$ cat config.mk
export PLATFORM = ihp-sg13g2
export DESIGN_NAME = disp_q
export DESIGN_NICKNAME = d
export VERILOG_FILES = /design/src/rtl/disp_q.sv
export SDC_FILE = /design/constraint.sdc
export NUM_CORES = 1
export LEC_CHECK = 0
export ABC_AREA = 1
export CORE_UTILIZATION = 45
export CTS_CLUSTER_DIAMETER = 120
export CTS_CLUSTER_SIZE = 8
export DETAILED_ROUTE_END_ITERATION = 7
export DONT_BUFFER_PORTS = 1
export PLACE_DENSITY = 0.74
export SLEW_MARGIN = 25
export SYNTH_ARGS = -nofsm -noshare
export SYNTH_HDL_FRONTEND = slang
export SYNTH_SLANG_ARGS = --single-unit
$ cat constraint.sdc
create_clock -name clk -period 2.3 [get_ports clk]
set_input_delay 0.23 -clock clk [delete_from_list [all_inputs] [get_ports clk]]
set_output_delay 0.23 -clock clk [all_outputs]
set_load 0.01 [all_outputs]
$ cat src/rtl/disp_q.sv
// disp_q: in-order dispatch queue between rename and one reservation station.
// Renamed uops sit in a circular buffer; the oldest is offered to the rs every cycle.

typedef struct packed {
  logic [7:0] op;
  logic [5:0] pdst;
  logic [5:0] psrc1;
  logic [5:0] psrc2;
  logic [7:0] tag;
} t_uinstr_disp;

typedef struct packed {
  logic       valid;
  logic [7:0] rob_id;
} t_nuke_pkt;

module disp_q #(
  parameter int DEPTH   = 4,
  parameter     DQ_NAME = ""
) (
  input  logic                  clk,
  input  logic                  reset,
  input  t_nuke_pkt             nuke_rb1,
  input  logic                  rename_valid_rn2,
  input  t_uinstr_disp          rename_pkt_rn2,
  output logic                  rename_stall_rn2,
  output logic                  disp_valid_rs0,
  output t_uinstr_disp          disp_pkt_rs0,
  input  logic                  rs_stall_rs0,
  output logic [$clog2(DEPTH):0] dq_count
);

  localparam int PW = $clog2(DEPTH);
  localparam int CW = PW + 1;

  // Both ports use valid/stall: a uop moves in a cycle where valid is high
  // and stall is low. Our own stall depends only on registered occupancy.

  t_uinstr_disp   entry_q [DEPTH];
  logic [PW-1:0]  rd_ptr;
  logic [PW-1:0]  wr_ptr;
  logic [CW-1:0]  cnt;
  logic           nuke;
  logic           enq;
  logic           deq;
  logic           unused_nuke_bits;

  assign nuke             = nuke_rb1.valid;
  assign unused_nuke_bits = ^nuke_rb1.rob_id;

  assign rename_stall_rn2 = (cnt == CW'(DEPTH));
  assign disp_valid_rs0   = (cnt != '0) & ~nuke;
  assign disp_pkt_rs0     = entry_q[rd_ptr];
  assign dq_count         = cnt;

  assign enq = rename_valid_rn2 & ~rename_stall_rn2 & ~nuke;
  assign deq = disp_valid_rs0 & ~rs_stall_rs0;

  always_ff @(posedge clk) begin
    if (reset || nuke) begin
      rd_ptr <= '0;
      wr_ptr <= '0;
      cnt    <= '0;
    end else begin
      wr_ptr <= wr_ptr + PW'(enq);
      rd_ptr <= rd_ptr + PW'(deq);
      cnt    <= cnt + CW'(enq) - CW'(deq);
    end
  end

  // Payload storage carries no reset; validity is tracked by cnt alone.
  always_ff @(posedge clk) begin
    if (enq) begin
      entry_q[wr_ptr] <= rename_pkt_rn2;
    end
  end

`ifndef SYNTHESIS
  always_ff @(posedge clk) begin
    if (!reset) begin
      if (rename_valid_rn2 && rename_stall_rn2) begin
        $error("%s: rename uop presented while queue is stalling", DQ_NAME);
      end
      if (cnt > CW'(DEPTH)) begin
        $error("%s: occupancy %0d exceeds depth", DQ_NAME, cnt);
      end
      if (deq) begin
        $info("UINFO unit:%s func:disp", DQ_NAME);
      end
    end
  end
`endif

endmodule

==> out/results.tsv, run 1 <==
stage	metric	value	unit
place	Cell Area, Placed	0.0130	mm²
worst_setup_path	slowest cell delay on critical path	0.27	ns
floorplan	Rows	42	
sta	Max Clock Skew	0.00715	ns
worst_setup_path	Worst EP arrival	1.58	ns
power	Clk pwr share	0.417	
place	DP HPWL	16000	µm
floorplan	Core Area	0.0258	mm²
clock_tree	htree depth	5	
sta	maximum clock rate	0.552	GHz
synthesis	Gate Count Post-Synth	731	
sta	TNS Setup	0	ns
worst_setup_path	critical path's top delay family	buffers and inverters	
global_route	total grt overflow	0	
place	routability cong.	0.482	
worst_setup_path	Crit-path slowest cell	buf_1	
sta	max-fanout violation count	1	
drt	WL per Instance	22.3	µm
clock_tree	CTS Buf Count	49	
cells_and_area	post-route cell area	0.0146	mm²
global_route	pin count of the biggest net entering global routing	17	
clock_tree	worst skew pair latency	0.37	ns
drt	DR pass1 iterations	4	
cells_and_area	Ant. Diodes	0	
clock_tree	TritonCTS clock tree	done	
floorplan	die width	198	µm
global_route	Total GRT Usage	0.0755	
cells_and_area	Layout area overhead	21.5	%
outcome	status	finished, violations left	
synthesis	Synth Area per Inst	16.4	µm²
clock_tree	CTS sink count	143	
synthesis	Synth cell types	19	
place	Port-buffer cells	0	
drt	Via density	5.35	
worst_setup_path	Worst Setup Start Kind	flip-flop	
sta	Slew Limit Headroom	0.895	
clock_tree	Clock transition at path regs	0.03	ns
cells_and_area	leading cell type in the layout, fill and taps excluded	nand2_1	
power	Seq pwr share	0.534	
drt	total wire length	21500	µm
sta	final-report max-slew violation count	0	
floorplan	Die Ht	198	µm
synthesis	Seq cells post-synth	143	
sta	Tcrit/Tclk final	0.788	
cells_and_area	share of layout cells above drive strength 1	0.0613	
worst_setup_path	WP data required	2.07	ns
clock_tree	CTS max path bufs	3	
power	P_int	5.93	mW
power	sw frac	0.171	
drt	DR vias	5151	
clock_tree	post_cts resized	0	
drt	1st-iter DRT viols	227	
sta	min Tclk post-route	1.81	ns
clock_tree	CTS hold repair buffers	0	
sta	endpoints failing setup	0	
worst_setup_path	register-to-register setup slack	0.73	ns
power	power share of the combinational group	0.049	
floorplan	Ports	86	
sta	unrepaired setup endpoints after global routing	false	
power	total power	7.16	mW
synthesis	post-synthesis sequential area ratio	0.585	
drt	Remaining DRCs	0	
worst_setup_path	crit path cell chain	inv_1 > buf_1 > buf_1 > nand2_1 > a22oi_1	
worst_setup_path	Crit path buffers/inverters	3	
job	max cap viols	0	
sta	final hold viol count	0	
clock_tree	CTS root buf	buf_8	
worst_setup_path	most used cell, CP	buf_1	
sta	hold slack	0.0182	ns
floorplan	Well Taps	0	
floorplan	die area	0.0393	mm²
cells_and_area	commonest non-fill, non-tap cells in the layout	210 x nand2_1, 143 x dfrbpq_1, 143 x tiehi	
power	leakage power	778	nW
global_route	first-pass GRT wire length	34100	µm
synthesis	synthesized area	0.0120	mm²
power	Power Density	492	mW/mm²
worst_setup_path	CP Capture Type	output pin	
clock_tree	# Post-CTS Setup Buffers	0	
worst_setup_path	Setup CP Type	reg -> out	
outcome	failing checks	max-fanout violations	
global_route	antenna violations before repair	0	
global_route	vias in the first global route	5348	
worst_setup_path	worst-path fanout max	8	
synthesis	yosys warns	1	
drt	antenna viol nets, final	0	
sta	Worst-Margin Slew	0.264	ns
power	Peak VDD IR	12000	µV
cells_and_area	nets	996	
worst_hold_path	hold crit path type	in -> reg	
power	Net Switching	1.22	mW
floorplan	initial core utilization	0.464	
## kinds of logic after synthesis
group                  Yosys count  synth area share
AND/OR/NAND/NOR                242             0.152
AO/OA/AOI/OAI                  241             0.188
flip-flops                     143             0.585
buffers and inverters          103            0.0741
XOR/XNOR                         1           0.00121
other                            1          0.000606
## metrics by stage
stage | setup slack, ns | std cells | utilization
6_report | 0.488 | 962 | 0.563
5_1_grt | 0.296 | 962 | 0.563
4_1_cts | 0.403 | 962 | 0.563
3_5_place_dp | 0.702 | 898 | 0.502
3_3_place_gp | 0.718 | 898 | 0.502
2_1_floorplan | 1.25 | 873 | -
## routing by layer
metal / global-route usage / vias to the layer above / part of all wire / wire, µm
Metal1: - / 2850 / - / -
Metal3: 0.120 / 53 / 0.43 / 9230
Metal4: 0 / 0 / 0.0089 / 192
Metal2: 0.188 / 2248 / 0.56 / 12100
Metal5: 0 / - / 0 / 0
## Yosys cell counts
cell type / instances / share of area
nand2_1: 210 / 0.13
dfrbpq_1: 143 / 0.58
o21ai_1: 138 / 0.10
a21oi_1: 69 / 0.052
inv_1: 49 / 0.022
a22oi_1: 34 / 0.031
buf_1: 22 / 0.013
buf_2: 19 / 0.014
buf_8: 11 / 0.022
nor2_1: 9 / 0.0055
nor3_1: 7 / 0.0053
nand3_1: 5 / 0.0038
nor2_2: 4 / 0.0036
nand2_2: 3 / 0.0027
nor2b_1: 3 / 0.0023
buf_4: 2 / 0.0024
nor2b_2: 1 / 0.0011
tiehi: 1 / 0.00061
xnor2_1: 1 / 0.0012
## sequential cells by signal (all words and copies together), names as in the netlist
register  flops
dq_count      3
entry_q     136
rd_ptr        2
wr_ptr        2
## power groups by stage
stage	registers (mW)	clock network [mW]	logic, mW
2_1_floorplan	3.82	0	0.282
3_3_place_gp	3.84	0	0.333
3_5_place_dp	3.85	0	0.350
4_1_cts	3.82	3.03	0.352
5_1_grt	3.84	3.15	0.406
6_report	3.82	2.99	0.349
## worst reg2reg max path: stages (launching register included)
cell	delay, ns
dfrbpq_1	0.26
nor2_2	0.07
nand2_2	0.04
nand3_1	0.19
inv_1	0.09
nand3_1	0.24
buf_1	0.25
buf_1	0.19
o21ai_1	0.11
## final timing paths
kind	from	end	cells past startpoint
setup / recovery	rd_ptr[0]	disp_pkt_rs0[1]	5
setup reg to reg	dq_count[1]	entry_q[2][15]	8
hold / removal	reset	dq_count[2]	3
hold reg to reg	entry_q[0][15]	entry_q[0][15]	2
## area by class of cell
type | count | area (µm²)
timing repair buffer | 79 | 582
inverter | 49 | 267
fill | 1438 | 11300
sequential | 143 | 7010
clock inverter | 15 | 81.6
clock buffer | 49 | 1500
multi-input combinational | 484 | 4080
tie | 143 | 1040
Note: power is estimated with default switching activity, not from simulation.
==> run 2, diff against run 1 <==
==> constraint.sdc (replaced) <==
create_clock -name clk -period 1.85 [get_ports clk]
set_input_delay 0.185 -clock clk [delete_from_list [all_inputs] [get_ports clk]]
set_output_delay 0.185 -clock clk [all_outputs]
set_load 0.01 [all_outputs]
==> out/results.tsv, run 2 (synthesis gave the netlist of run 1 again) <==
stage	metric	value	unit	change
worst_hold_path	Worst Hold Depth	2		was 3
power	Seq pwr share	0.532		was 0.534
cells_and_area	final core occ	0.587		was 0.563
cells_and_area	Ant. Diodes	0		unchanged
sta	min Tclk post-route	1.59	ns	
job	max cap viols	0		unchanged
floorplan	die width	198	µm	unchanged
clock_tree	post_cts resized	0		unchanged
drt	routed wl Metal3	9280	µm	was 9230 µm
worst_setup_path	Setup CP Type	reg -> out		unchanged
worst_setup_path	worst-path fanout max	8		unchanged
worst_setup_path	critical path's top delay family	buffers and inverters		unchanged
power	P_int	7.41	mW	was 5.93 mW
clock_tree	TritonCTS clock tree	done		unchanged
floorplan	initial core utilization	0.464		unchanged
drt	Via density	5.37		was 5.35
cells_and_area	leading cell type in the layout, fill and taps excluded	nand2_1		unchanged
drt	Remaining DRCs	0		unchanged
sta	Max Clock Skew	0.00605	ns	was 0.00715 ns
drt	DR vias	5372		was 5,151
clock_tree	Clock transition at path regs	0.02	ns	was 0.03 ns
clock_tree	htree depth	5		unchanged
worst_setup_path	Worst EP arrival	1.41	ns	was 1.58 ns
clock_tree	CTS sink count	143		unchanged
worst_setup_path	Crit path buffers/inverters	3		unchanged
drt	DRT Metal2 WL	12100	µm	about the same
power	Net Switching	1.52	mW	was 1.22 mW
sta	Worst-Margin Slew	0.240	ns	was 0.264 ns
outcome	failing checks	max-fanout violations		unchanged
worst_setup_path	most used cell, CP	buf_1		unchanged
cells_and_area	Top reg by flops	entry_q		unchanged
worst_setup_path	Crit-path slowest cell	dfrbpq_1		was buf_1
drt	DR pass1 iterations	4		unchanged
power	sw frac	0.170		was 0.171
place	DP HPWL	16000	µm	about the same
clock_tree	# Post-CTS Setup Buffers	0		unchanged
floorplan	Ports	86		unchanged
global_route	first-pass GRT wire length	34800	µm	was 34,100 µm
cells_and_area	commonest non-fill, non-tap cells in the layout	210 x nand2_1, 143 x dfrbpq_1, 143 x tiehi		unchanged
global_route	total grt overflow	0		unchanged
floorplan	die area	0.0393	mm²	unchanged
power	Peak VDD IR	5260	µV	was 12,000 µV
global_route	Total GRT Usage	0.0769		was 0.0755
cells_and_area	nets	1035		was 996
sta	Tcrit/Tclk final	0.860		
place	Port-buffer cells	0		unchanged
worst_setup_path	WP data required	1.66	ns	was 2.07 ns
cells_and_area	share of layout cells above drive strength 1	0.0649		was 0.0613
sta	Slew Limit Headroom	0.904		was 0.895
power	power share of the combinational group	0.054		was 0.049
floorplan	Die Ht	198	µm	unchanged
clock_tree	worst skew pair latency	0.37	ns	about the same
drt	1st-iter DRT viols	231		was 227
drt	WL per Instance	22.0	µm	was 22.3 µm
cells_and_area	max reg flops	136		unchanged
clock_tree	CTS hold repair buffers	34		was 0
sta	maximum clock rate	0.628	GHz	
sta	max-fanout violation count	1		unchanged
worst_setup_path	CP Capture Type	output pin		unchanged
worst_hold_path	hold crit path type	in -> reg		unchanged
power	Power Density	589	mW/mm²	was 492 mW/mm²
sta	endpoints failing setup	0		unchanged
clock_tree	CTS max path bufs	3		unchanged
clock_tree	CTS Buf Count	49		unchanged
global_route	pin count of the biggest net entering global routing	17		unchanged
sta	TNS Setup	0	ns	unchanged
floorplan	Core Area	0.0258	mm²	unchanged
worst_setup_path	R2R depth	8		unchanged
power	Clk pwr share	0.414		was 0.417
outcome	status	finished, violations left		unchanged
clock_tree	CTS root buf	buf_8		unchanged
global_route	antenna violations before repair	0		unchanged
drt	Metal4 WL	696	µm	was 192 µm
cells_and_area	Layout area overhead	26.6	%	was 21.5%
sta	final-report max-slew violation count	0		unchanged
drt	antenna viol nets, final	0		unchanged
worst_setup_path	crit path cell chain	buf_1 > buf_1 > buf_1 > a21oi_1 > a22oi_1		was inv_1 > buf_1 > buf_1 > nand2_1 > a22oi_1
worst_setup_path	Levels on crit path	5		unchanged
sta	final hold viol count	0		unchanged
global_route	vias in the first global route	5469		was 5,348
worst_setup_path	slowest cell delay on critical path	0.25	ns	was 0.27 ns
power	leakage power	764	nW	was 778 nW
floorplan	Well Taps	0		unchanged
sta	unrepaired setup endpoints after global routing	false		unchanged
place	routability cong.	0.479		was 0.482
drt	total wire length	22100	µm	was 21,500 µm
worst_setup_path	Worst Setup Start Kind	flip-flop		unchanged
floorplan	Rows	42		unchanged
==> run 2: final timing paths <==
path	to	start	slack (ns)
hold reg to reg	entry_q[0][15]	entry_q[0][15]	0.28
setup reg to reg	entry_q[3][20]	dq_count[1]	0.39
setup / recovery	disp_pkt_rs0[17]	rd_ptr[0]	0.26
hold / removal	entry_q[3][19]	rename_pkt_rn2[19]	0.02
==> run 2: stage by stage <==
stage	area [µm²]	setup slack [ns]	hold WS, ns	std cells	power (mW)
final	15200	0.259	0.0216	1001	8.93
after global routing	15200	0.0791	0.00963	1001	9.22
after CTS	15200	0.195	0.00282	1000	8.97
after detailed placement	13000	0.358	0.281	902	5.22
after global placement	13000	0.402	0.277	902	5.19
after floorplan	13000	0.801	0.267	873	5.10
==> run 2: area by class of cell <==
cell class,count,area (µm²)
clock buffer,49,1500
clock inverter,15,81.6
fill,1349,10700
inverter,49,267
multi-input combinational,484,4080
sequential,143,7010
tie,143,1040
timing repair buffer,118,1190
==> run 2: power by group through the flow <==
stage	clock (mW)	sequential, mW	combinational (mW)
2_1_floorplan	0	4.75	0.351
3_3_place_gp	0	4.78	0.417
3_5_place_dp	0	4.79	0.435
4_1_cts	3.73	4.75	0.482
5_1_grt	3.88	4.78	0.555
6_report	3.70	4.75	0.481
==> run 2: per-layer routing <==
metal   up-vias  global-route usage  part of all wire
Metal5        -                   0                 0
Metal4        0            0.000226             0.032
Metal3       86               0.120              0.42
Metal2     2352               0.195              0.55
Metal1     2934                   -                 -
==> run 3, diff against run 2 <==
--- a/config.mk
+++ b/config.mk
@@ -5,7 +5,6 @@
 export SDC_FILE = /design/constraint.sdc
 export NUM_CORES = 1
 export LEC_CHECK = 0
-export ABC_AREA = 1
 export CORE_UTILIZATION = 45
 export CTS_CLUSTER_DIAMETER = 120
 export CTS_CLUSTER_SIZE = 8
==> out/results.tsv, run 3 <==
stage	metric	value	unit	change
outcome	status	finished, violations left		unchanged
outcome	failing checks	max-fanout violations		unchanged
worst_setup_path	CP Capture Type	output pin		unchanged
cells_and_area	Ant. Diodes	0		unchanged
place	DP HPWL	13900	µm	was 16,000 µm
floorplan	initial core utilization	0.456		was 0.464
worst_setup_path	R2R depth	6		was 8
clock_tree	htree depth	5		unchanged
clock_tree	# Post-CTS Setup Buffers	0		unchanged
drt	DR vias	3612		was 5,372
power	total power	9.05	mW	was 8.93 mW
sta	final-report max-slew violation count	0		unchanged
floorplan	Rows	43		was 42
worst_hold_path	Worst Hold Path EP	wr_ptr[1]		was entry_q[3][19]
global_route	first-pass GRT wire length	29600	µm	was 34,800 µm
sta	TNS Setup	0	ns	unchanged
power	Peak VDD IR	14500	µV	was 5260 µV
global_route	pin count of the biggest net entering global routing	17		unchanged
worst_setup_path	worst-path fanout max	7		was 8
worst_hold_path	hold crit path type	in -> reg		unchanged
power	Power Density	608	mW/mm²	was 589 mW/mm²
worst_setup_path	Setup CP Type	reg -> out		unchanged
sta	Slew Limit Headroom	0.826		was 0.904
global_route	total grt overflow	0		unchanged
worst_setup_path	Crit path buffers/inverters	2		was 3
synthesis	post-synthesis sequential area ratio	0.577		was 0.585
synthesis	Synth cell types	29		was 19
worst_setup_path	R2R Path Start	dq_count[0]		was dq_count[1]
worst_setup_path	critical path's top delay family	buffers and inverters		unchanged
global_route	antenna violations before repair	0		unchanged
drt	DR pass1 iterations	4		unchanged
clock_tree	CTS max path bufs	3		unchanged
power	leakage power	859	nW	was 764 nW
floorplan	Well Taps	0		unchanged
cells_and_area	Layout area overhead	22.5	%	was 26.6%
global_route	vias in the first global route	4113		was 5,469
job	max cap viols	0		unchanged
worst_hold_path	Worst Hold Depth	4		was 2
sta	max-fanout violation count	1		unchanged
place	routability cong.	0.489		was 0.479
synthesis	synth cell count leaders	143 x dfrbpq_1, 139 x mux2_1, 34 x mux4_1		was 210 x nand2_1, 143 x dfrbpq_1, 138 x o21ai_1
worst_setup_path	RR Endpoint	entry_q[2][7]		was entry_q[3][20]
synthesis	yosys warns	1		unchanged
floorplan	Ports	86		unchanged
synthesis	most frequent cell after synthesis	dfrbpq_1		was nand2_1
sta	final hold viol count	0		unchanged
drt	1st-iter DRT viols	136		was 231
sta	unrepaired setup endpoints after global routing	false		unchanged
drt	Remaining DRCs	0		unchanged
synthesis	Synth top area share	0.577		was 0.585
clock_tree	Clock transition at path regs	0.03	ns	was 0.02 ns
sta	endpoints failing setup	0		unchanged
synthesis	synthesized area	0.0121	mm²	was 0.0120 mm²
cells_and_area	share of layout cells above drive strength 1	0.102		was 0.0649
synthesis	Synth Area per Inst	30.9	µm²	was 16.4 µm²
worst_hold_path	Hold Startpoint	rename_valid_rn2		was rename_pkt_rn2[19]
synthesis	cell taking the most area after synthesis	dfrbpq_1		unchanged
floorplan	die area	0.0397	mm²	was 0.0393 mm²
floorplan	die width	199	µm	was 198 µm
sta	Max Clock Skew	0.00356	ns	was 0.00605 ns
synthesis	Gate Count Post-Synth	393		was 731
worst_setup_path	WP data required	1.66	ns	about the same
worst_setup_path	slowest cell delay on critical path	0.34	ns	was 0.25 ns
cells_and_area	nets	682		was 1,035
worst_setup_path	register-to-register setup slack	0.37	ns	was 0.39 ns
place	Port-buffer cells	0		unchanged
drt	DRT Metal2 WL	10800	µm	was 12,100 µm
global_route	Total GRT Usage	0.0666		was 0.0769
drt	Top Layer Used	Metal4		unchanged
worst_setup_path	crit path cell chain	buf_2 > buf_1 > mux4_1		was buf_1 > buf_1 > buf_1 > a21oi_1 > a22oi_1
cells_and_area	commonest non-fill, non-tap cells in the layout	143 x dfrbpq_1, 143 x tiehi, 139 x mux2_1		was 210 x nand2_1, 143 x dfrbpq_1, 143 x tiehi
worst_setup_path	Worst EP arrival	1.46	ns	was 1.41 ns
clock_tree	worst skew pair latency	0.37	ns	about the same
floorplan	Core Area	0.0266	mm²	was 0.0258 mm²
worst_setup_path	Worst Setup Start Kind	flip-flop		unchanged
synthesis	Seq cells post-synth	143		unchanged
cells_and_area	fill count	1272		was 1,349
worst_setup_path	Crit-path slowest cell	mux4_1		was dfrbpq_1
drt	antenna viol nets, final	0		unchanged
drt	routed wl Metal3	8120	µm	was 9280 µm
drt	total wire length	19000	µm	was 22,100 µm
synthesis	main flop type after synthesis	dfrbpq_1		unchanged
clock_tree	CTS sink count	143		unchanged
drt	Via density	5.57		was 5.37
sta	Worst-Margin Slew	0.436	ns	was 0.240 ns
cells_and_area	Top reg by flops	entry_q		unchanged
sta	Tcrit/Tclk final	0.887		was 0.860
clock_tree	CTS Buf Count	49		unchanged
drt	Metal4 WL	90	µm	was 696 µm
drt	WL per Instance	29.3	µm	was 22.0 µm
clock_tree	TritonCTS clock tree	done		unchanged
sta	maximum clock rate	0.609	GHz	was 0.628 GHz
floorplan	Die Ht	199	µm	was 198 µm
sta	min Tclk post-route	1.64	ns	was 1.59 ns
cells_and_area	max reg flops	136		unchanged
clock_tree	CTS root buf	buf_8		unchanged
synthesis	ranking of synthesized cells by area	dfrbpq_1 58%, mux2_1 21%, mux4_1 11%, buf_16 5.2%, buf_8 0.97%		was dfrbpq_1 58%, nand2_1 13%, o21ai_1 10%, a21oi_1 5.2%, a22oi_1 3.1%
-- run 3: changes by cell type in the layout (fill, tap and decap cells not counted), sizes merged, moves of 5 or more --
cell    previous run  this run
nand3b             0         5
nand2            213         4
buf              132        89
a22oi             34         0
mux2               0       139
inv               64        17
o21ai            138         3
mux4               0        34
nor2              13         8
nor3               7         1
a21oi             69         4
-- run 3: how the worst max path moves through the flow --
stage	startpoint	to	slack, ns	cells after the start
6_report	rd_ptr[0]	disp_pkt_rs0[19]	0.21	3
5_1_grt	rd_ptr[0]	disp_pkt_rs0[19]	0.09	3
4_1_cts	rd_ptr[0]	disp_pkt_rs0[19]	0.17	3
3_5_place_dp	dq_count[0]	entry_q[2][1]	0.32	6
3_3_place_gp	dq_count[0]	entry_q[1][20]	0.35	6
2_1_floorplan	dq_count[0]	entry_q[3][10]	0.77	7
-- run 3: per-stage QoR --
stage / area [µm²] / hold WS [ns] / util / cells / setup WS, ns
after floorplan: 13200 / 0.299 / - / 535 / 0.768
after global placement: 12700 / 0.308 / 0.476 / 546 / 0.348
after detailed placement: 12700 / 0.309 / 0.476 / 546 / 0.323
after CTS: 14900 / 0.00465 / 0.559 / 648 / 0.166
after global routing: 14900 / 0.0179 / 0.559 / 648 / 0.0948
final: 14900 / 0.0272 / 0.559 / 648 / 0.209
-- run 3: cells by family (layout without fill, tap and decap cells) --
logic type	after synthesis	count (layout)	share of synthesized area
AO/OA/AOI/OAI	8	8	0.00673
XOR/XNOR	4	4	0.00478
buffers and inverters	31	144	0.0703
flip-flops	143	143	0.577
multiplexers	173	173	0.314
other	1	143	0.000598
AND/OR/NAND/NOR	33	33	0.0260
-- run 3: cell type report --
| cell class | count | area [µm²] | share of cell area |
|---|---|---|---|
| timing repair buffer | 78 | 960 | 0.0645 |
| tie | 143 | 1040 | 0.0698 |
| inverter | 2 | 10.9 | 0.000732 |
| clock buffer | 49 | 1500 | 0.101 |
| sequential | 143 | 7010 | 0.471 |
| clock inverter | 15 | 81.6 | 0.00549 |
| multi-input combinational | 218 | 4270 | 0.287 |
-- run 3: metal layers --
layer,global-route usage,vias to the layer above
Metal5,0,-
Metal3,0.104,19
Metal2,0.169,1626
Metal1,-,1967
Metal4,0.000448,0
-- run 3: where the power goes --
part	internal, mW	total, mW	switching, mW
Combinational	0.344	0.557	0.213
Clock	2.58	3.69	1.10
Sequential	4.67	4.80	0.129
Total	7.60	9.05	1.45
-- run 3: timing repair --
action                    in CTS  in global routing
hold endpoints to repair     142                  0
resized for setup              0                  0
hold buffers                  38                  0
-- run 3: worst min-delay path, cell delays in order --
cell	delay, ns
nand2b_2	0.03
a21oi_2	0.05
nand4_1	0.05
nand2b_1	0.05
